This design was run with modified .lib files in place of the original ASAP7 PDK's. Gate delays, capacitances and power were changed (see the excerpt below), so these are not the results of the original ASAP7. The PDK's .lef, .gds and wire RC files are unchanged.

<file path="src/rtl/calendar_clock.sv">
// calendar_clock: seconds-through-years calendar counter driven by a
// one-second strobe. All carries ripple within a single clock edge.
// Supports a synchronous load, optional Gregorian month lengths with
// leap-year February, and an hour:minute alarm.
//
// Ports:
//   clk        - system clock, rising edge
//   reset      - synchronous active-high clear of all state
//   tick       - one-second strobe, one clk wide
//   set_en     - load set_* values this edge (overrides tick)
//   set_*      - load values; out-of-range fields load 0
//   alarm_en   - enables alarm comparison
//   alarm_hour - alarm hour
//   alarm_min  - alarm minute
//   seconds..years - registered time (days and months are 0-based)
//   alarm      - one-cycle pulse when a tick reaches alarm_hour:alarm_min:00
//   year_wrap  - one-cycle pulse when years wraps to 0
module calendar_clock #(
  parameter int unsigned SEC_PER_MIN     = 60,
  parameter int unsigned MIN_PER_HOUR    = 60,
  parameter int unsigned HOURS_PER_DAY   = 24,
  parameter int unsigned DAYS_PER_MONTH  = 30,
  parameter int unsigned MONTHS_PER_YEAR = 12,
  parameter int unsigned GREGORIAN       = 0,
  parameter int unsigned YEAR_W          = 7,
  localparam int unsigned MONTHS  = (GREGORIAN != 0) ? 12 : MONTHS_PER_YEAR,
  localparam int unsigned DAY_MAX = (GREGORIAN != 0) ? 31 : DAYS_PER_MONTH,
  localparam int unsigned SW  = $clog2(SEC_PER_MIN),
  localparam int unsigned MW  = $clog2(MIN_PER_HOUR),
  localparam int unsigned HW  = $clog2(HOURS_PER_DAY),
  localparam int unsigned DW  = $clog2(DAY_MAX),
  localparam int unsigned MOW = $clog2(MONTHS)
) (
  input  logic              clk,
  input  logic              reset,
  input  logic              tick,
  input  logic              set_en,
  input  logic [SW-1:0]     set_sec,
  input  logic [MW-1:0]     set_min,
  input  logic [HW-1:0]     set_hour,
  input  logic [DW-1:0]     set_day,
  input  logic [MOW-1:0]    set_month,
  input  logic [YEAR_W-1:0] set_year,
  input  logic              alarm_en,
  input  logic [HW-1:0]     alarm_hour,
  input  logic [MW-1:0]     alarm_min,
  output logic [SW-1:0]     seconds,
  output logic [MW-1:0]     minutes,
  output logic [HW-1:0]     hours,
  output logic [DW-1:0]     days,
  output logic [MOW-1:0]    months,
  output logic [YEAR_W-1:0] years,
  output logic              alarm,
  output logic              year_wrap
);

  // Number of days in month m of year y (year 0 is 2000, so y%4==0 is leap).
  function automatic int unsigned month_len(input logic [MOW-1:0]    m,
                                            input logic [YEAR_W-1:0] y);
    int unsigned len;
    if (GREGORIAN == 0) begin
      len = DAYS_PER_MONTH;
    end else begin
      case (32'(m))
        1:             len = ((32'(y) % 4) == 0) ? 29 : 28;
        3, 5, 8, 10:   len = 30;
        default:       len = 31;
      endcase
    end
    return len;
  endfunction

  // Carry out of each field on a tick, and the resulting next values.
  logic sec_c, min_c, hour_c, day_c, mon_c, year_c;
  logic [SW-1:0]     sec_inc;
  logic [MW-1:0]     min_inc;
  logic [HW-1:0]     hour_inc;
  logic [DW-1:0]     day_inc;
  logic [MOW-1:0]    mon_inc;
  logic [YEAR_W-1:0] year_inc;
  logic              alarm_hit;

  // Clamped load values.
  logic [SW-1:0]  ld_sec;
  logic [MW-1:0]  ld_min;
  logic [HW-1:0]  ld_hour;
  logic [DW-1:0]  ld_day;
  logic [MOW-1:0] ld_month;

  always_comb begin
    sec_c  = (32'(seconds) == SEC_PER_MIN - 1);
    min_c  = sec_c  && (32'(minutes) == MIN_PER_HOUR - 1);
    hour_c = min_c  && (32'(hours) == HOURS_PER_DAY - 1);
    day_c  = hour_c && (32'(days) == month_len(months, years) - 1);
    mon_c  = day_c  && (32'(months) == MONTHS - 1);
    year_c = mon_c  && (years == '1);

    sec_inc  = sec_c ? '0 : seconds + SW'(1);
    min_inc  = !sec_c  ? minutes : (min_c  ? '0 : minutes + MW'(1));
    hour_inc = !min_c  ? hours   : (hour_c ? '0 : hours + HW'(1));
    day_inc  = !hour_c ? days    : (day_c  ? '0 : days + DW'(1));
    mon_inc  = !day_c  ? months  : (mon_c  ? '0 : months + MOW'(1));
    // Years span the full field width, so natural overflow is the wrap.
    year_inc = !mon_c  ? years   : years + YEAR_W'(1);

    alarm_hit = alarm_en && (hour_inc == alarm_hour) &&
                (min_inc == alarm_min) && (sec_inc == '0);
  end

  always_comb begin
    ld_sec   = (32'(set_sec)   >= SEC_PER_MIN)   ? '0 : set_sec;
    ld_min   = (32'(set_min)   >= MIN_PER_HOUR)  ? '0 : set_min;
    ld_hour  = (32'(set_hour)  >= HOURS_PER_DAY) ? '0 : set_hour;
    ld_month = (32'(set_month) >= MONTHS)        ? '0 : set_month;
    // Day validity depends on the month/year being loaded, not the current one.
    ld_day   = (32'(set_day) >= month_len(ld_month, set_year)) ? '0 : set_day;
  end

  always_ff @(posedge clk) begin
    if (reset) begin
      seconds   <= '0;
      minutes   <= '0;
      hours     <= '0;
      days      <= '0;
      months    <= '0;
      years     <= '0;
      alarm     <= 1'b0;
      year_wrap <= 1'b0;
    end else if (set_en) begin
      seconds   <= ld_sec;
      minutes   <= ld_min;
      hours     <= ld_hour;
      days      <= ld_day;
      months    <= ld_month;
      years     <= set_year;
      alarm     <= 1'b0;
      year_wrap <= 1'b0;
    end else if (tick) begin
      seconds   <= sec_inc;
      minutes   <= min_inc;
      hours     <= hour_inc;
      days      <= day_inc;
      months    <= mon_inc;
      years     <= year_inc;
      alarm     <= alarm_hit;
      year_wrap <= year_c;
    end else begin
      alarm     <= 1'b0;
      year_wrap <= 1'b0;
    end
  end

endmodule

</file>
<file path="config.mk">
export PLATFORM = asap7
export DESIGN_NAME = calendar_clock
export DESIGN_NICKNAME = d
export VERILOG_FILES = /design/src/rtl/calendar_clock.sv
export SDC_FILE = /design/constraint.sdc
export NUM_CORES = 1
export LEC_CHECK = 0
export BC_NLDM_LIB_FILES = /design/modified/asap7sc7p5t_AO_RVT_FF_nldm_211120.lib /design/modified/asap7sc7p5t_INVBUF_RVT_FF_nldm_220122.lib /design/modified/asap7sc7p5t_OA_RVT_FF_nldm_211120.lib /design/modified/asap7sc7p5t_SIMPLE_RVT_FF_nldm_211120.lib /design/modified/asap7sc7p5t_SEQ_RVT_FF_nldm_220123.lib
export BUFFER_PORTS_ARGS = -buffer_cell BUFx2_ASAP7_75t_R
export CORE_MARGIN = 1.5
export CORE_UTILIZATION = 49
export CORNER = BC
export CTS_CLUSTER_SIZE = 20
export DETAILED_ROUTE_END_ITERATION = 6
export PLACE_DENSITY = 0.79
export SKIP_LAST_GASP = 1
export SYNTH_ARGS = -nofsm -noshare
export SYNTH_HDL_FRONTEND = slang
export SYNTH_SLANG_ARGS = --single-unit
</file>
<file path="constraint.sdc">
# times in ps, capacitances in fF
create_clock -name clk -period 215 [get_ports clk]
set_input_delay 53.75 -clock clk [delete_from_list [all_inputs] [get_ports clk]]
set_output_delay 53.75 -clock clk [all_outputs]
set_load 2 [all_outputs]
</file>
<file path="asap7_excerpts/config.mk">
# Some lines of asap7/config.mk
# The design's config.mk overrides what is set with ?=.
export DONT_USE_CELLS          = *x1p*_ASAP7* *xp*_ASAP7*
export DONT_USE_CELLS          += SDF* ICG*
export IO_PLACER_H             ?= M4
export IO_PLACER_V             ?= M5
export PLACE_DENSITY ?= 0.60
export MIN_ROUTING_LAYER       ?= M2
export MIN_CLK_ROUTING_LAYER   ?= M4
export MAX_ROUTING_LAYER       ?= M7
</file>
<file path="asap7_excerpts/tech.lef">
# Some lines of asap7/lef/asap7_tech_1x_201209.lef
LAYER M1
  TYPE ROUTING ;
  DIRECTION VERTICAL ;
  PITCH 0.036 ;
  WIDTH 0.018 ;
END M1
LAYER M2
  TYPE ROUTING ;
  DIRECTION HORIZONTAL ;
  WIDTH 0.018 ;
  PITCH 0.045 0.036 ;
END M2
LAYER M3
  TYPE ROUTING ;
  DIRECTION VERTICAL ;
  PITCH 0.036 ;
  WIDTH 0.018 ;
END M3
LAYER M4
  TYPE ROUTING ;
  DIRECTION HORIZONTAL ;
  PITCH 0.048 ;
  WIDTH 0.024 ;
END M4
LAYER M5
  TYPE ROUTING ;
  DIRECTION VERTICAL ;
  PITCH 0.048 ;
  WIDTH 0.024 ;
END M5
LAYER M6
  TYPE ROUTING ;
  DIRECTION HORIZONTAL ;
  PITCH 0.064 ;
  WIDTH 0.032 ;
END M6
LAYER M7
  TYPE ROUTING ;
  DIRECTION VERTICAL ;
  PITCH 0.064 ;
  WIDTH 0.032 ;
  TYPE ROUTING ;
  DIRECTION VERTICAL ;
END M7
# Some lines of asap7/lef/asap7sc7p5t_28_R_1x_220121a.lef
SITE asap7sc7p5t
  CLASS CORE ;
  SIZE 0.054 BY 0.270 ;
END asap7sc7p5t
</file>
<file path="asap7_excerpts/setRC.tcl">
# Some lines of asap7/setRC.tcl
# Resistance in kohm and capacitance in fF, per um of wire. Final timing uses extracted values instead.
set_layer_rc -layer M2 -resistance 4.62311E-02 -capacitance 1.84542E-01
set_layer_rc -layer M3 -resistance 3.63251E-02 -capacitance 1.53955E-01
set_layer_rc -layer M4 -resistance 2.03083E-02 -capacitance 1.89434E-01
set_layer_rc -layer M5 -resistance 1.93005E-02 -capacitance 1.71593E-01
set_layer_rc -layer M6 -resistance 1.18619E-02 -capacitance 1.76146E-01
set_layer_rc -layer M7 -resistance 1.25311E-02 -capacitance 1.47030E-01
set_wire_rc -signal -resistance 3.23151E-02 -capacitance 1.73323E-01
set_wire_rc -clock -resistance 5.13971E-02 -capacitance 1.44549E-01
</file>
<file path="asap7_excerpts/modified/cells.lib">
/* modified .lib: these are not the original PDK's values */
/* An excerpt, not the whole library; the values are the modified ones that the flow read. Cells:
   for some kinds of gate, the type with the most instances after synthesis of the first run. It
   also covers part of the worst setup path after synthesis of the first run. Delay tables are given
   for some arcs of that path, cut to the rows and columns near its slews and loads. Of an arc's
   conditions, only those that set its delay on the path are kept. Further tables are examples, with
   their first few index points only. Units and nominal conditions, the same in each file, are given
   once. Everything else is left out. */
/* /design/modified/asap7sc7p5t_AO_RVT_FF_nldm_211120.lib (modified) */
library (asap7sc7p5t_AO_RVT_FF_nldm_211120) {
  delay_model : table_lookup;
  capacitive_load_unit (1,ff);
  leakage_power_unit : "1pW";
  time_unit : "1ps";
  voltage_unit : "1V";
  nom_voltage : 0.77;
  lu_table_template (delay_template_7x7_x1) {
    variable_1 : input_net_transition;
    variable_2 : total_output_net_capacitance;
  }
  cell (AO21x1_ASAP7_75t_R) {
    area : 0.08748;
    leakage_power () {
      value : 61.5113;
    }
    pin (Y) {
      direction : output;
      function : "(A1 * A2) + (B)";
    }
    pin (A1) {
      direction : input;
      capacitance : 0.700609;
      rise_capacitance : 0.700609;
      fall_capacitance : 0.691105;
    }
    pin (A2) {
      direction : input;
      capacitance : 0.716615;
      rise_capacitance : 0.716615;
      fall_capacitance : 0.716421;
    }
    pin (B) {
      direction : input;
      capacitance : 0.716943;
      rise_capacitance : 0.708304;
      fall_capacitance : 0.716943;
    }
  }
  cell (AO22x1_ASAP7_75t_R) {
    area : 0.13122;
    pin (Y) {
      direction : output;
      function : "(A1 * A2) + (B1 * B2)";
      timing () {
        related_pin : "B1";
        timing_sense : positive_unate;
        timing_type : combinational;
        when : "(!A1 * A2 * B2)";
        cell_fall (delay_template_7x7_x1) {
          index_1 ("5, 10");
          index_2 ("0.72, 1.44");
          values ( \
            "16.2915, 18.4471", \
            "17.566, 19.7172" \
          );
        }
      }
    }
    pin (A1) {
      direction : input;
      capacitance : 0.469087;
      rise_capacitance : 0.469087;
      fall_capacitance : 0.468822;
    }
    pin (A2) {
      direction : input;
      capacitance : 0.509735;
      rise_capacitance : 0.503477;
      fall_capacitance : 0.509735;
    }
    pin (B1) {
      direction : input;
      capacitance : 0.496619;
      rise_capacitance : 0.496619;
      fall_capacitance : 0.490752;
    }
    pin (B2) {
      direction : input;
      capacitance : 0.526726;
      rise_capacitance : 0.526726;
      fall_capacitance : 0.526074;
    }
  }
}
/* /design/modified/asap7sc7p5t_INVBUF_RVT_FF_nldm_220122.lib (modified) */
library (asap7sc7p5t_INVBUF_RVT_FF_nldm_211120) {
  lu_table_template (delay_template_7x7_x1) {
    variable_1 : input_net_transition;
    variable_2 : total_output_net_capacitance;
  }
  cell (BUFx2_ASAP7_75t_R) {
    area : 0.0729;
    leakage_power () {
      value : 51.3174;
    }
    pin (Y) {
      direction : output;
      function : "A";
    }
    pin (A) {
      direction : input;
      capacitance : 0.484715;
      rise_capacitance : 0.484715;
      fall_capacitance : 0.484433;
    }
  }
  cell (BUFx6f_ASAP7_75t_R) {
    area : 0.1458;
    pin (Y) {
      direction : output;
      function : "A";
      timing () {
        related_pin : "A";
        timing_sense : positive_unate;
        timing_type : combinational;
        cell_fall (delay_template_7x7_x1) {
          index_1 ("10, 20");
          index_2 ("2.88, 5.76, 11.52");
          values ( \
            "13.6324, 15.2838, 18.0999", \
            "16.7694, 18.4464, 21.2109" \
          );
        }
      }
    }
    pin (A) {
      direction : input;
      capacitance : 1.11985;
      rise_capacitance : 1.11985;
      fall_capacitance : 1.11688;
    }
  }
  cell (INVx1_ASAP7_75t_R) {
    area : 0.04374;
    leakage_power () {
      value : 23.1575;
    }
    pin (Y) {
      direction : output;
      function : "!A";
      timing () {
        related_pin : "A";
        timing_sense : negative_unate;
        timing_type : combinational;
        cell_rise (delay_template_7x7_x1) {
          index_1 ("5, 10");
          index_2 ("0.72, 1.44");
          values ( \
            "3.7066, 5.11599", \
            "4.76141, 6.31614" \
          );
        }
      }
    }
    pin (A) {
      direction : input;
      capacitance : 0.724739;
      rise_capacitance : 0.724699;
      fall_capacitance : 0.724739;
    }
  }
}
/* /design/modified/asap7sc7p5t_OA_RVT_FF_nldm_211120.lib (modified) */
library (asap7sc7p5t_OA_RVT_FF_nldm_211120) {
  lu_table_template (delay_template_7x7_x1) {
    variable_1 : input_net_transition;
    variable_2 : total_output_net_capacitance;
  }
  cell (OA211x2_ASAP7_75t_R) {
    area : 0.11664;
    pin (Y) {
      direction : output;
      function : "(A1 * B * C) + (A2 * B * C)";
      timing () {
        related_pin : "B";
        timing_sense : positive_unate;
        timing_type : combinational;
        when : "(A1 * A2 * C)";
        cell_fall (delay_template_7x7_x1) {
          index_1 ("5, 10, 20");
          index_2 ("1.44, 2.88");
          values ( \
            "21.7353, 24.1823", \
            "23.0813, 25.5256", \
            "25.7399, 28.1876" \
          );
        }
      }
    }
    pin (A1) {
      direction : input;
      capacitance : 0.541166;
      rise_capacitance : 0.536639;
      fall_capacitance : 0.541166;
    }
    pin (A2) {
      direction : input;
      capacitance : 0.570419;
      rise_capacitance : 0.570067;
      fall_capacitance : 0.570419;
    }
    pin (B) {
      direction : input;
      capacitance : 0.437017;
      rise_capacitance : 0.437017;
      fall_capacitance : 0.430291;
    }
    pin (C) {
      direction : input;
      capacitance : 0.447261;
      rise_capacitance : 0.447261;
      fall_capacitance : 0.439142;
    }
  }
  cell (OA21x2_ASAP7_75t_R) {
    area : 0.10206;
    leakage_power () {
      value : 91.1626;
    }
    pin (Y) {
      direction : output;
      function : "(A1 * B) + (A2 * B)";
    }
    pin (A1) {
      direction : input;
      capacitance : 0.618357;
      rise_capacitance : 0.61012;
      fall_capacitance : 0.618357;
    }
    pin (A2) {
      direction : input;
      capacitance : 0.64849;
      rise_capacitance : 0.64849;
      fall_capacitance : 0.648421;
    }
    pin (B) {
      direction : input;
      capacitance : 0.636321;
      rise_capacitance : 0.636321;
      fall_capacitance : 0.629252;
    }
  }
}
/* /design/modified/asap7sc7p5t_SIMPLE_RVT_FF_nldm_211120.lib (modified) */
library (asap7sc7p5t_SIMPLE_RVT_FF_nldm_250407) {
  lu_table_template (delay_template_7x7) {
    variable_1 : input_net_transition;
    variable_2 : total_output_net_capacitance;
  }
  power_lut_template (power_template_7x7) {
    variable_1 : input_transition_time;
    variable_2 : total_output_net_capacitance;
  }
  cell (AND2x2_ASAP7_75t_R) {
    area : 0.08748;
    cell_leakage_power : 37.4697;
    leakage_power () {
      value : 37.4697;
    }
    pin (Y) {
      direction : output;
      function : "(A * B)";
      timing () {
        related_pin : "B";
        timing_sense : positive_unate;
        timing_type : combinational;
        cell_fall (delay_template_7x7) {
          index_1 ("10, 20");
          index_2 ("1.44, 2.88");
          values ( \
            "9.03147, 10.3326", \
            "10.8864, 12.1787" \
          );
        }
      }
    }
    pin (A) {
      direction : input;
      capacitance : 0.554216;
      rise_capacitance : 0.554216;
      fall_capacitance : 0.543151;
    }
    pin (B) {
      direction : input;
      capacitance : 0.565471;
      rise_capacitance : 0.564616;
      fall_capacitance : 0.565471;
    }
  }
  cell (NAND2x1_ASAP7_75t_R) {
    area : 0.08748;
    cell_leakage_power : 30.6696;
    leakage_power () {
      value : 30.6696;
    }
    pin (Y) {
      direction : output;
      function : "(!A) + (!B)";
      timing () {
        related_pin : "A";
        timing_sense : negative_unate;
        timing_type : combinational;
        cell_rise (delay_template_7x7) {
          index_1 ("5, 10, 20");
          index_2 ("0.72, 1.44, 2.88");
          values ( \
            "6.7468, 8.48876, 11.8749", \
            "8.17276, 9.92513, 13.3343", \
            "10.696, 12.7811, 16.3247" \
          );
        }
      }
    }
    pin (A) {
      direction : input;
      capacitance : 1.17609;
      rise_capacitance : 1.17609;
      fall_capacitance : 1.13939;
    }
    pin (B) {
      direction : input;
      capacitance : 1.1778;
      rise_capacitance : 1.17604;
      fall_capacitance : 1.1778;
    }
  }
  cell (NOR2x1_ASAP7_75t_R) {
    area : 0.08748;
    cell_leakage_power : 20.1841;
    leakage_power () {
      value : 20.1841;
    }
    pin (Y) {
      direction : output;
      function : "(!A * !B)";
      timing () {
        related_pin : "A";
        timing_sense : negative_unate;
        timing_type : combinational;
        cell_rise (delay_template_7x7) {
          index_1 ("5, 10");
          index_2 ("0.72, 1.44, 2.88");
          values ( \
            "4.05001, 5.1776, 7.38302", \
            "4.77748, 5.94106, 8.15752" \
          );
        }
      }
    }
    pin (A) {
      direction : input;
      capacitance : 0.871552;
      rise_capacitance : 0.8422;
      fall_capacitance : 0.871552;
    }
    pin (B) {
      direction : input;
      capacitance : 0.883352;
      rise_capacitance : 0.883352;
      fall_capacitance : 0.881784;
    }
  }
  cell (OR3x1_ASAP7_75t_R) {
    area : 0.08748;
    cell_leakage_power : 53.877;
    leakage_power () {
      value : 53.877;
    }
    pin (Y) {
      direction : output;
      function : "(A) + (B) + (C)";
      internal_power () {
        related_pin : "C";
        rise_power (power_template_7x7) {
          index_1 ("5, 10, 20");
          index_2 ("0.72, 1.44");
          values ( \
            "0.199676, 0.20621", \
            "0.194705, 0.199901", \
            "0.190042, 0.194688" \
          );
        }
      }
    }
    pin (A) {
      direction : input;
      capacitance : 0.627547;
      rise_capacitance : 0.627547;
      fall_capacitance : 0.626368;
    }
    pin (B) {
      direction : input;
      capacitance : 0.58866;
      rise_capacitance : 0.577402;
      fall_capacitance : 0.58866;
    }
    pin (C) {
      direction : input;
      capacitance : 0.620417;
      rise_capacitance : 0.607836;
      fall_capacitance : 0.620417;
    }
  }
  cell (OR4x1_ASAP7_75t_R) {
    area : 0.10206;
    pin (Y) {
      direction : output;
      function : "(A) + (B) + (C) + (D)";
      timing () {
        related_pin : "A";
        timing_sense : positive_unate;
        timing_type : combinational;
        cell_fall (delay_template_7x7) {
          index_1 ("5, 10");
          index_2 ("0.72, 1.44, 2.88");
          values ( \
            "15.1899, 17.2023, 20.4988", \
            "15.9244, 17.9395, 21.2286" \
          );
        }
      }
    }
    pin (A) {
      direction : input;
      capacitance : 0.630653;
      rise_capacitance : 0.630653;
      fall_capacitance : 0.629165;
    }
    pin (B) {
      direction : input;
      capacitance : 0.589099;
      rise_capacitance : 0.578058;
      fall_capacitance : 0.589099;
    }
    pin (C) {
      direction : input;
      capacitance : 0.587841;
      rise_capacitance : 0.575679;
      fall_capacitance : 0.587841;
    }
    pin (D) {
      direction : input;
      capacitance : 0.605225;
      rise_capacitance : 0.592003;
      fall_capacitance : 0.605225;
    }
  }
  cell (OR5x1_ASAP7_75t_R) {
    area : 0.11664;
    pin (Y) {
      direction : output;
      function : "(A) + (B) + (C) + (D) + (E)";
      timing () {
        related_pin : "B";
        timing_sense : positive_unate;
        timing_type : combinational;
        cell_fall (delay_template_7x7) {
          index_1 ("5, 10, 20");
          index_2 ("0.72, 1.44, 2.88");
          values ( \
            "19.3333, 21.5588, 25.16", \
            "20.0028, 22.222, 25.8298", \
            "21.4519, 23.673, 27.2709" \
          );
        }
      }
    }
    pin (A) {
      direction : input;
      capacitance : 0.544646;
      rise_capacitance : 0.544646;
      fall_capacitance : 0.542819;
    }
    pin (B) {
      direction : input;
      capacitance : 0.501579;
      rise_capacitance : 0.490641;
      fall_capacitance : 0.501579;
    }
    pin (C) {
      direction : input;
      capacitance : 0.499655;
      rise_capacitance : 0.488186;
      fall_capacitance : 0.499655;
    }
    pin (D) {
      direction : input;
      capacitance : 0.500045;
      rise_capacitance : 0.487685;
      fall_capacitance : 0.500045;
    }
    pin (E) {
      direction : input;
      capacitance : 0.539183;
      rise_capacitance : 0.526036;
      fall_capacitance : 0.539183;
    }
  }
  cell (XNOR2x2_ASAP7_75t_R) {
    area : 0.16038;
    cell_leakage_power : 98.7936;
    leakage_power () {
      value : 98.7936;
    }
    pin (Y) {
      direction : output;
      function : "(A * B) + (!A * !B)";
      timing () {
        related_pin : "A";
        timing_sense : non_unate;
        timing_type : combinational;
        cell_rise (delay_template_7x7) {
          index_1 ("5, 10, 20");
          index_2 ("1.44, 2.88");
          values ( \
            "20.5279, 22.7727", \
            "21.6718, 23.9219", \
            "23.6738, 25.921" \
          );
        }
      }
      internal_power () {
        related_pin : "B";
        rise_power (power_template_7x7) {
          index_1 ("5, 10");
          index_2 ("1.44, 2.88, 5.76");
          values ( \
            "0.884069, 0.898021, 0.909862", \
            "0.875624, 0.888741, 0.901306" \
          );
        }
      }
    }
    pin (A) {
      direction : input;
      capacitance : 1.08224;
      rise_capacitance : 1.07583;
      fall_capacitance : 1.08224;
    }
    pin (B) {
      direction : input;
      capacitance : 1.01434;
      rise_capacitance : 1.01434;
      fall_capacitance : 0.918217;
    }
  }
}
/* /design/modified/asap7sc7p5t_SEQ_RVT_FF_nldm_220123.lib (modified) */
library (asap7sc7p5t_SEQ_RVT_FF_nldm_220123) {
  lu_table_template (delay_template_7x7) {
    variable_1 : input_net_transition;
    variable_2 : total_output_net_capacitance;
  }
  power_lut_template (passive_power_template_7x1) {
    variable_1 : input_transition_time;
  }
  cell (DFFHQNx1_ASAP7_75t_R) {
    area : 0.2916;
    leakage_power () {
      value : 111.517;
    }
    pin (QN) {
      direction : output;
      function : "IQN";
      timing () {
        related_pin : "CLK";
        timing_sense : non_unate;
        timing_type : rising_edge;
        cell_fall (delay_template_7x7) {
          index_1 ("5, 10");
          index_2 ("0.72, 1.44");
          values ( \
            "32.8654, 36.5048", \
            "34.4209, 38.0634" \
          );
        }
      }
    }
    pin (CLK) {
      direction : input;
      capacitance : 0.579431;
      rise_capacitance : 0.574368;
      fall_capacitance : 0.579431;
      internal_power () {
        when : "(!D * !QN)";
        fall_power (passive_power_template_7x1) {
          index_1 ("5, 10, 20");
          values ( \
            "0.554753, 0.550275, 0.54629" \
          );
        }
      }
    }
    pin (D) {
      direction : input;
      capacitance : 0.689698;
      rise_capacitance : 0.689698;
      fall_capacitance : 0.687374;
    }
    ff (IQN,IQNN) {
      clocked_on : "CLK";
      next_state : "!D";
    }
  }
}
</file>
Results with the modified .lib:
* Use of the excerpt's cells after synthesis of the first run
Cells by type:
- INVx1 | number 50, area of all instances 2.187 um^2
- DFFHQNx1 | number 35, area of all instances 10.206 um^2
- OR3x1 | number 27, area of all instances 2.362 um^2
- OA21x2 | number 23, area of all instances 2.347 um^2
- AO21x1 | number 19, area of all instances 1.662 um^2
- NOR2x1 | number 18, area of all instances 1.575 um^2
- BUFx2 | number 18, area of all instances 1.312 um^2
- XNOR2x2 | number 16, area of all instances 2.566 um^2
- AND2x2 | number 16, area of all instances 1.400 um^2
- OA211x2 | number 11, area of all instances 1.283 um^2
- NAND2x1 | number 10, area of all instances 0.875 um^2
- OR5x1 | number 8, area of all instances 0.933 um^2
- OR4x1 | number 8, area of all instances 0.816 um^2
- AO22x1 | number 3, area of all instances 0.394 um^2
- BUFx6f | number 2, area of all instances 0.292 um^2
- other types (14) | number 72, area of all instances 8.792 um^2
- total | number 336, area of all instances 39.002 um^2

* Cell delays on the worst setup path before layout of the first run
Ideal clock, no wire load.
Start of the path: path type register to register, clock arrival at the launching flip-flop 0.0 ps
Arc by arc:
- DFFHQNx1 | arc CLK to QN, edges rise to fall, input slew 0.0 ps, load 1.12 fF, cell delay 33.3 ps
- BUFx6f | arc A to Y, edges fall to fall, input slew 15.6 ps, load 4.56 fF, cell delay 16.4 ps
- OR4x1 | arc A to Y, edges fall to fall, input slew 7.6 ps, load 2.74 fF, cell delay 20.6 ps
- OR5x1 | arc E to Y, edges fall to fall, input slew 14.2 ps, load 3.42 fF, cell delay 30.0 ps
- BUFx6f | arc A to Y, edges fall to fall, input slew 17.7 ps, load 6.71 fF, cell delay 18.2 ps
- OR5x1 | arc B to Y, edges fall to fall, input slew 9.6 ps, load 1.28 fF, cell delay 21.7 ps
- AND2x2 | arc B to Y, edges fall to fall, input slew 10.2 ps, load 2.85 fF, cell delay 10.3 ps
- AO21x1 | arc A1 to Y, edges fall to fall, input slew 6.2 ps, load 0.99 fF, cell delay 14.0 ps
- AO22x1 | arc B1 to Y, edges fall to fall, input slew 7.7 ps, load 0.43 fF, cell delay 16.1 ps
- OA211x2 | arc B to Y, edges fall to fall, input slew 6.2 ps, load 0.69 fF, cell delay 20.8 ps
End of the path: data arrival time 201.4 ps, required time 206.0 ps, slack 4.6 ps

Results with the modified .lib:
==> flow_summary.yaml, run 1 <==
floorplan:
  core_um2: 76.52
  initial_utilization: 0.5097
  ios: 84
  dieArea_um2: 142.1
  fp.dieH_um: 11.92
  fp-row-count: 32
  die_w_um: 11.92
timing:
  fin_worst_skew_ps: 3.705
  rsz0062_at_grt: "no"
  worst_pin_slew_ps: 64.89
  max_freq_mhz: 4924
  setup_violations: 0
  finalCritPeriodShare: 0.9445
  finalHoldViolations: 0
  maxSlewHeadroom: 0.7972
  setup_tns_ps: 0
  slew_violations: 0
  layout_min_cycle_time_ps: 203.1
power_and_ir_drop:
  clkPwrFrac: 0.350
  leakage_nw: 19.68
  combPwrFrac: 0.287
  switching_power_w: 0.0002010
  internal-power_w: 0.0003851
  power_density_nw_per_um2: 12130
  ir_drop_v: 0.003611
  power.share.switching: 0.3430
  pwr-share-seq: 0.363
cts:
  cts_resized: 0
  clk_path_buf_depth: 2
  cts-root-buf: "BUFx2"
  cts_tree: "built"
  clock_sinks: 35
  cts_made_buffers: 5
  ctsHoldBuffers: 0
  clk_latency_ps: 40
  htreeDepth: 2
  cts.clk_slew.worst_paths_ps: 29
  cts_setup_buffers: 0
critical_path:
  cp-start-kind: "flip-flop"
  slowest_delay_ps: 42
  crit_buf_inv: 2
  cp_top_family: "simple AND/OR/NAND/NOR gates"
  cp_cell_sequence: "OR4x1 > OR5x1 > BUFx3 > OR3x1 > INVx1 > OA21x2 > OA211x2 > AND5x1"
  critPathKind: "flip-flop to flip-flop"
  worstPathMaxFanout: 8
  required_ps: 246
  arrival_ps: 235
  cp-end-kind: "flip-flop"
  slowest_stage: "DFFHQNx1"
global_route:
  grt-ovfl-total: 0
  grt_pass1_vias: 3332
  gr-usage-all-layers: 0.08383
  grt_pass1_wl_um: 1537
  grt_start_max_net_pins: 27
logic_synthesis:
  synth_comb_area_leader: "compound AO/OA/AOI/OAI gates"
  yosysUniqueCellTypes: 29
  avgSynthCellArea_um2: 0.1161
  synthAdderAreaFrac: 0
  yosysWarnings: 1
  synth_top_area_cell: "DFFHQNx1"
  synth-seq-cells: 35
  synth_cells: 336
  yosysSeqAreaShare: 0.2617
  synth-xor-area-share: 0.08636
  synth_compound_area_frac: 0.2908
  synth_top_area_share: 0.2617
  synth.area.top_cells: "DFFHQNx1 (26%), XNOR2x2 (6.6%), OR3x1 (6.1%), OA21x2 (6.0%), INVx1 (5.6%)"
  synth-simple-area-share: 0.2639
  netlist_area_um2: 39.00
  syn_nets: 385
routing:
  num_vias: 3585
  route.detailed.drc: 0
  wl_um: 975
  drt_iter0_markers: 55
  drt_first_pass_iters: 4
  via_per_inst: 7.272
  wire_per_inst_um: 1.978
  ant_nets: 0
cells_and_area:
  area_delta_synth_final_pct: 23.92
  layout_commonest_cell: "BUFx2"
  num-nets-final: 477
  diodes: 0
  drive_gt1_frac: 0.4382
  layout_common_cells: "BUFx2 (88), INVx1 (50), DFFHQNx1 (35)"
  finalInstanceArea_um2: 48.33
place:
  port_buffers: 83
  gp_congestion: 0.5573
  post-dp-hpwl_um: 792.3
  place_area_um2: 47.24
min_path:
  min_path_type: "input pin to flip-flop"
status:
  outcome: "complete, no violations"
run:
  maxCapViolations: 0
==> synth_stat cells <==
cell	instances
AO32x1	10
BUFx6f	2
OAI21x1	4
AOI21x1	12
OAI22x1	1
AO222x2	1
XNOR2x2	16
DFFHQNx1	35
BUFx2	18
OA211x2	11
AO22x1	3
AND4x1	3
NOR3x1	1
OR5x1	8
AND3x1	13
OR4x1	8
AO21x1	19
AND5x1	4
AOI22x1	2
INVx1	50
AOI211x1	4
NAND2x1	10
NOR2x1	18
OA21x2	23
OR3x1	27
OR2x2	3
AO221x1	9
AND2x2	16
XOR2x2	5
==> through the flow <==
stage / setup WS, ps / cells / total power (W) / utilization / hold WS, ps
6_report: 11.93 / 493 / 0.0005862 / 0.6317 / 24.41
5_1_grt: 6.832 / 493 / 0.0006036 / 0.6317 / 22.23
4_1_cts: 13.32 / 493 / 0.0005862 / 0.6317 / 23.86
3_5_place_dp: 9.703 / 485 / 0.0003875 / 0.6174 / 43.91
3_3_place_gp: 14.55 / 485 / 0.0003859 / 0.6174 / 43.11
2_1_floorplan: 4.576 / 336 / 0.0003339 / - / 42.20
==> layout make-up <==
class	count	area, um^2
clock buffer	7	1.035
clock inverter	1	0.05832
fill	430	28.18
inverter	50	2.187
multi-input combinational	231	25.00
sequential	35	10.21
tap	64	1.866
timing repair buffer	105	7.975
==> power by group through the flow <==
stage,sequential [W],combinational (W),clock [W]
after floorplan,0.000218,0.000116,0
after global placement,0.000219,0.000167,0
after detailed placement,0.000220,0.000168,0
after CTS,0.000212,0.000168,0.000205
after global routing,0.000214,0.000176,0.000213
final,0.000213,0.000168,0.000205
==> registers in the layout (all words and copies together) (netlist names) <==
register   count
alarm          1
days           5
hours          5
minutes        6
months         4
seconds        6
year_wrap      1
years          7
==> tightest hold or removal path, stage by stage <==
cell and delay (ps):
BUFx2 12, AOI21x1 8, OAI21x1 6
==> worst paths after layout <==
| check | startpoint | endpoint | slack (ps) | cells after the start |
|---|---|---|---|---|
| setup / recovery | seconds[3]$_SDFFE_PP0P_ | alarm$_SDFF_PP0_ | 12 | 8 |
| hold / removal | set_year[4] | years[4]$_SDFFE_PP0P_ | 24 | 3 |
| setup reg to reg | seconds[3]$_SDFFE_PP0P_ | alarm$_SDFF_PP0_ | 12 | 8 |
| hold reg to reg | years[3]$_SDFFE_PP0P_ | years[3]$_SDFFE_PP0P_ | 45 | 2 |
==> routing by layer <==
layer | wire length (um) | global-route usage | vias to the layer above | part of all wire
M1 | - | - | 1381 | -
M2 | 353 | 0.1829 | 1868 | 0.36
M3 | 456 | 0.1676 | 286 | 0.47
M4 | 110 | 0.02763 | 50 | 0.11
M5 | 54 | 0.02905 | 0 | 0.055
M6 | 0 | 0 | 0 | 0
M7 | 0 | 0 | - | 0
==> cells by family (layout without fill, tap and decap cells) <==
group                  count (synthesis)  in the layout
AO/OA/AOI/OAI                         99             99
XOR/XNOR                              21             21
flip-flops                            35             35
AND/OR/NAND/NOR                      111            111
buffers and inverters                 70            163
No activity file was read; power rests on OpenSTA's default activity.
==> run 2, diff against run 1 <==
--- a/config.mk
+++ b/config.mk
@@ -7,12 +7,14 @@
 export LEC_CHECK = 0
 export BC_NLDM_LIB_FILES = /design/modified/asap7sc7p5t_AO_RVT_FF_nldm_211120.lib /design/modified/asap7sc7p5t_INVBUF_RVT_FF_nldm_220122.lib /design/modified/asap7sc7p5t_OA_RVT_FF_nldm_211120.lib /design/modified/asap7sc7p5t_SIMPLE_RVT_FF_nldm_211120.lib /design/modified/asap7sc7p5t_SEQ_RVT_FF_nldm_220123.lib
 export BUFFER_PORTS_ARGS = -buffer_cell BUFx2_ASAP7_75t_R
+export CELL_PAD_IN_SITES_DETAIL_PLACEMENT = 2
+export CELL_PAD_IN_SITES_GLOBAL_PLACEMENT = 2
 export CORE_MARGIN = 1.5
-export CORE_UTILIZATION = 49
+export CORE_UTILIZATION = 29
 export CORNER = BC
 export CTS_CLUSTER_SIZE = 20
 export DETAILED_ROUTE_END_ITERATION = 6
-export PLACE_DENSITY = 0.79
+export PLACE_DENSITY_LB_ADDON = 0.1
 export SKIP_LAST_GASP = 1
 export SYNTH_ARGS = -nofsm -noshare
 export SYNTH_HDL_FRONTEND = slang
Results with the modified .lib:
==> run 2 against run 1 <==
  * Sequential share of layout area down 0.15 points
  * Routed wire length up 21%
  * Power down 10%
  * Via count down 2.0%
  * Maximum frequency up 4.1%
  * Critical path depth unchanged
  * Hold slack worse by 0.70 ps
==> flow_summary.yaml, run 2 (synthesis gave the netlist of run 1 again) <==
power_and_ir_drop:
  power.share.switching: 0.3682
  switching_power_w: 0.0001942
  pwr-share-seq: 0.402
  clkPwrFrac: 0.272
  ir_drop_v: 0.003078
  leakage_nw: 19.65
  combPwrFrac: 0.325
  power_density_nw_per_um2: 10830
  internal-power_w: 0.0003331
critical_path:
  cp_top_family: "simple AND/OR/NAND/NOR gates"
  cp-start-kind: "flip-flop"
  worstPathMaxFanout: 8
  cp_cell_sequence: "OR4x1 > OR5x1 > BUFx3 > OR3x1 > INVx1 > OA21x2 > OA211x2 > AND5x1"
  critPathKind: "flip-flop to flip-flop"
  arrival_ps: 231
  crit_buf_inv: 2
  slowest_delay_ps: 40
  required_ps: 251
  slowest_stage: "DFFHQNx1"
  cp-end-kind: "flip-flop"
cts:
  cts_tree: "built"
  ctsHoldBuffers: 0
  cts.clk_slew.worst_paths_ps: 17
  htreeDepth: 2
  cts_resized: 0
  clk_latency_ps: 43
  cts_made_buffers: 5
  cts-root-buf: "BUFx4"
  clk_path_buf_depth: 2
  cts_setup_buffers: 0
  clock_sinks: 35
timing:
  setup_violations: 0
  layout_min_cycle_time_ps: 195.1
  maxSlewHeadroom: 0.7914
  finalCritPeriodShare: 0.9076
  fin_worst_skew_ps: 1.859
  setup_tns_ps: 0
  finalHoldViolations: 0
  worst_pin_slew_ps: 66.76
  max_freq_mhz: 5124
  slew_violations: 0
  rsz0062_at_grt: "no"
  fin_ws_ps: 19.86
cells_and_area:
  multiInputGateArea_um2: 25.00
  area_delta_synth_final_pct: 24.82
  layout_common_cells: "BUFx2 (83), INVx1 (50), DFFHQNx1 (35)"
  drive_gt1_frac: 0.4395
  num-nets-final: 480
  layout_commonest_cell: "BUFx2"
  largest_registers: "years: 7 flops, minutes: 6 flops, seconds: 6 flops"
  diodes: 0
  largest_reg_flops: 7
  fillers: 868
  seq_area_um2: 10.21
  top_register: "years"
routing:
  dr_wl_m4_um: 85
  via_per_inst: 6.833
  drt_iter0_markers: 80
  drt_first_pass_iters: 3
  wl_um: 1176
  wl_m3_um: 533
  ant_nets: 0
  route.detailed.drc: 0
  wire_per_inst_um: 2.288
  wl_m2_um: 514
  num_vias: 3512
run:
  maxCapViolations: 0
place:
  post-dp-hpwl_um: 953.4
  port_buffers: 83
  place_ws_ps: 15.71
  gp_congestion: 0.5356
floorplan:
  initial_utilization: 0.2976
  fp-row-count: 42
  fp.dieH_um: 14.60
  dieArea_um2: 213.0
  ios: 84
  core_um2: 131.0
  die_w_um: 14.60
global_route:
  gr-usage-all-layers: 0.06649
  grt_start_max_net_pins: 29
  grt_pass1_wl_um: 1792
  grt_pass1_vias: 3471
  grt-ovfl-total: 0
status:
  outcome: "complete, no violations"
min_path:
  min_path_type: "input pin to flip-flop"
==> run 2: changes by cell type in the layout (fill, tap and decap cells not counted) <==
cell | before | now
BUFx2 | 88 | 83
BUFx3 | 22 | 26
BUFx12 | 1 | 0
INVx2 | 1 | 0
BUFx4 | 0 | 5
BUFx24 | 1 | 0
==> run 2: tightest hold or removal path: stages <==
cell and delay, ps:
BUFx2 12, NAND2x1 5, AND5x1 9
==> run 2: metal layers <==
layer / share of wire / global-route usage / vias up
M1: - / - / 1385
M4: 0.072 / 0.02308 / 46
M6: 0 / 0 / 0
M3: 0.45 / 0.1297 / 190
M5: 0.037 / 0.01873 / 0
M7: 0 / 0 / -
M2: 0.44 / 0.1513 / 1891
==> run 2: cell type report <==
class	instances	area share
multi-input cells	231	0.5136
clock buffers	6	0.01228
repair buffers	108	0.1692
well taps	84	0.05031
inverters	50	0.04492
flip-flops and latches	35	0.2096
==> run 2: through the flow <==
stage	instances	cell area (um^2)	hold slack [ps]	total power [W]	util
6_report	514	48.68	23.70	0.0005273	0.3715
5_1_grt	514	48.68	22.47	0.0005480	0.3715
4_1_cts	514	48.68	23.05	0.0005326	0.3715
3_5_place_dp	508	48.08	44.66	0.0003921	0.3669
3_3_place_gp	508	48.08	43.75	0.0003915	0.3669
2_1_floorplan	336	39.00	42.20	0.0003339	-
==> run 2: power by group through the flow <==
stage	Clock [W]	Sequential (W)	Combinational [W]
after floorplan	0	0.000218	0.000116
after global placement	0	0.000219	0.000173
after detailed placement	0	0.000219	0.000173
after CTS	0.000146	0.000213	0.000174
after global routing	0.000153	0.000213	0.000182
final	0.000144	0.000212	0.000172
==> run 2: worst paths after layout <==
kind,startpoint,end,slack (ps),depth (start not counted)
setup reg to reg,seconds[4]$_SDFFE_PP0P_,alarm$_SDFF_PP0_,20,8
hold / removal,alarm_min[5],alarm$_SDFF_PP0_,24,3
setup / recovery,seconds[4]$_SDFFE_PP0P_,alarm$_SDFF_PP0_,20,8
hold reg to reg,years[6]$_SDFFE_PP0P_,year_wrap$_SDFF_PP0_,44,2
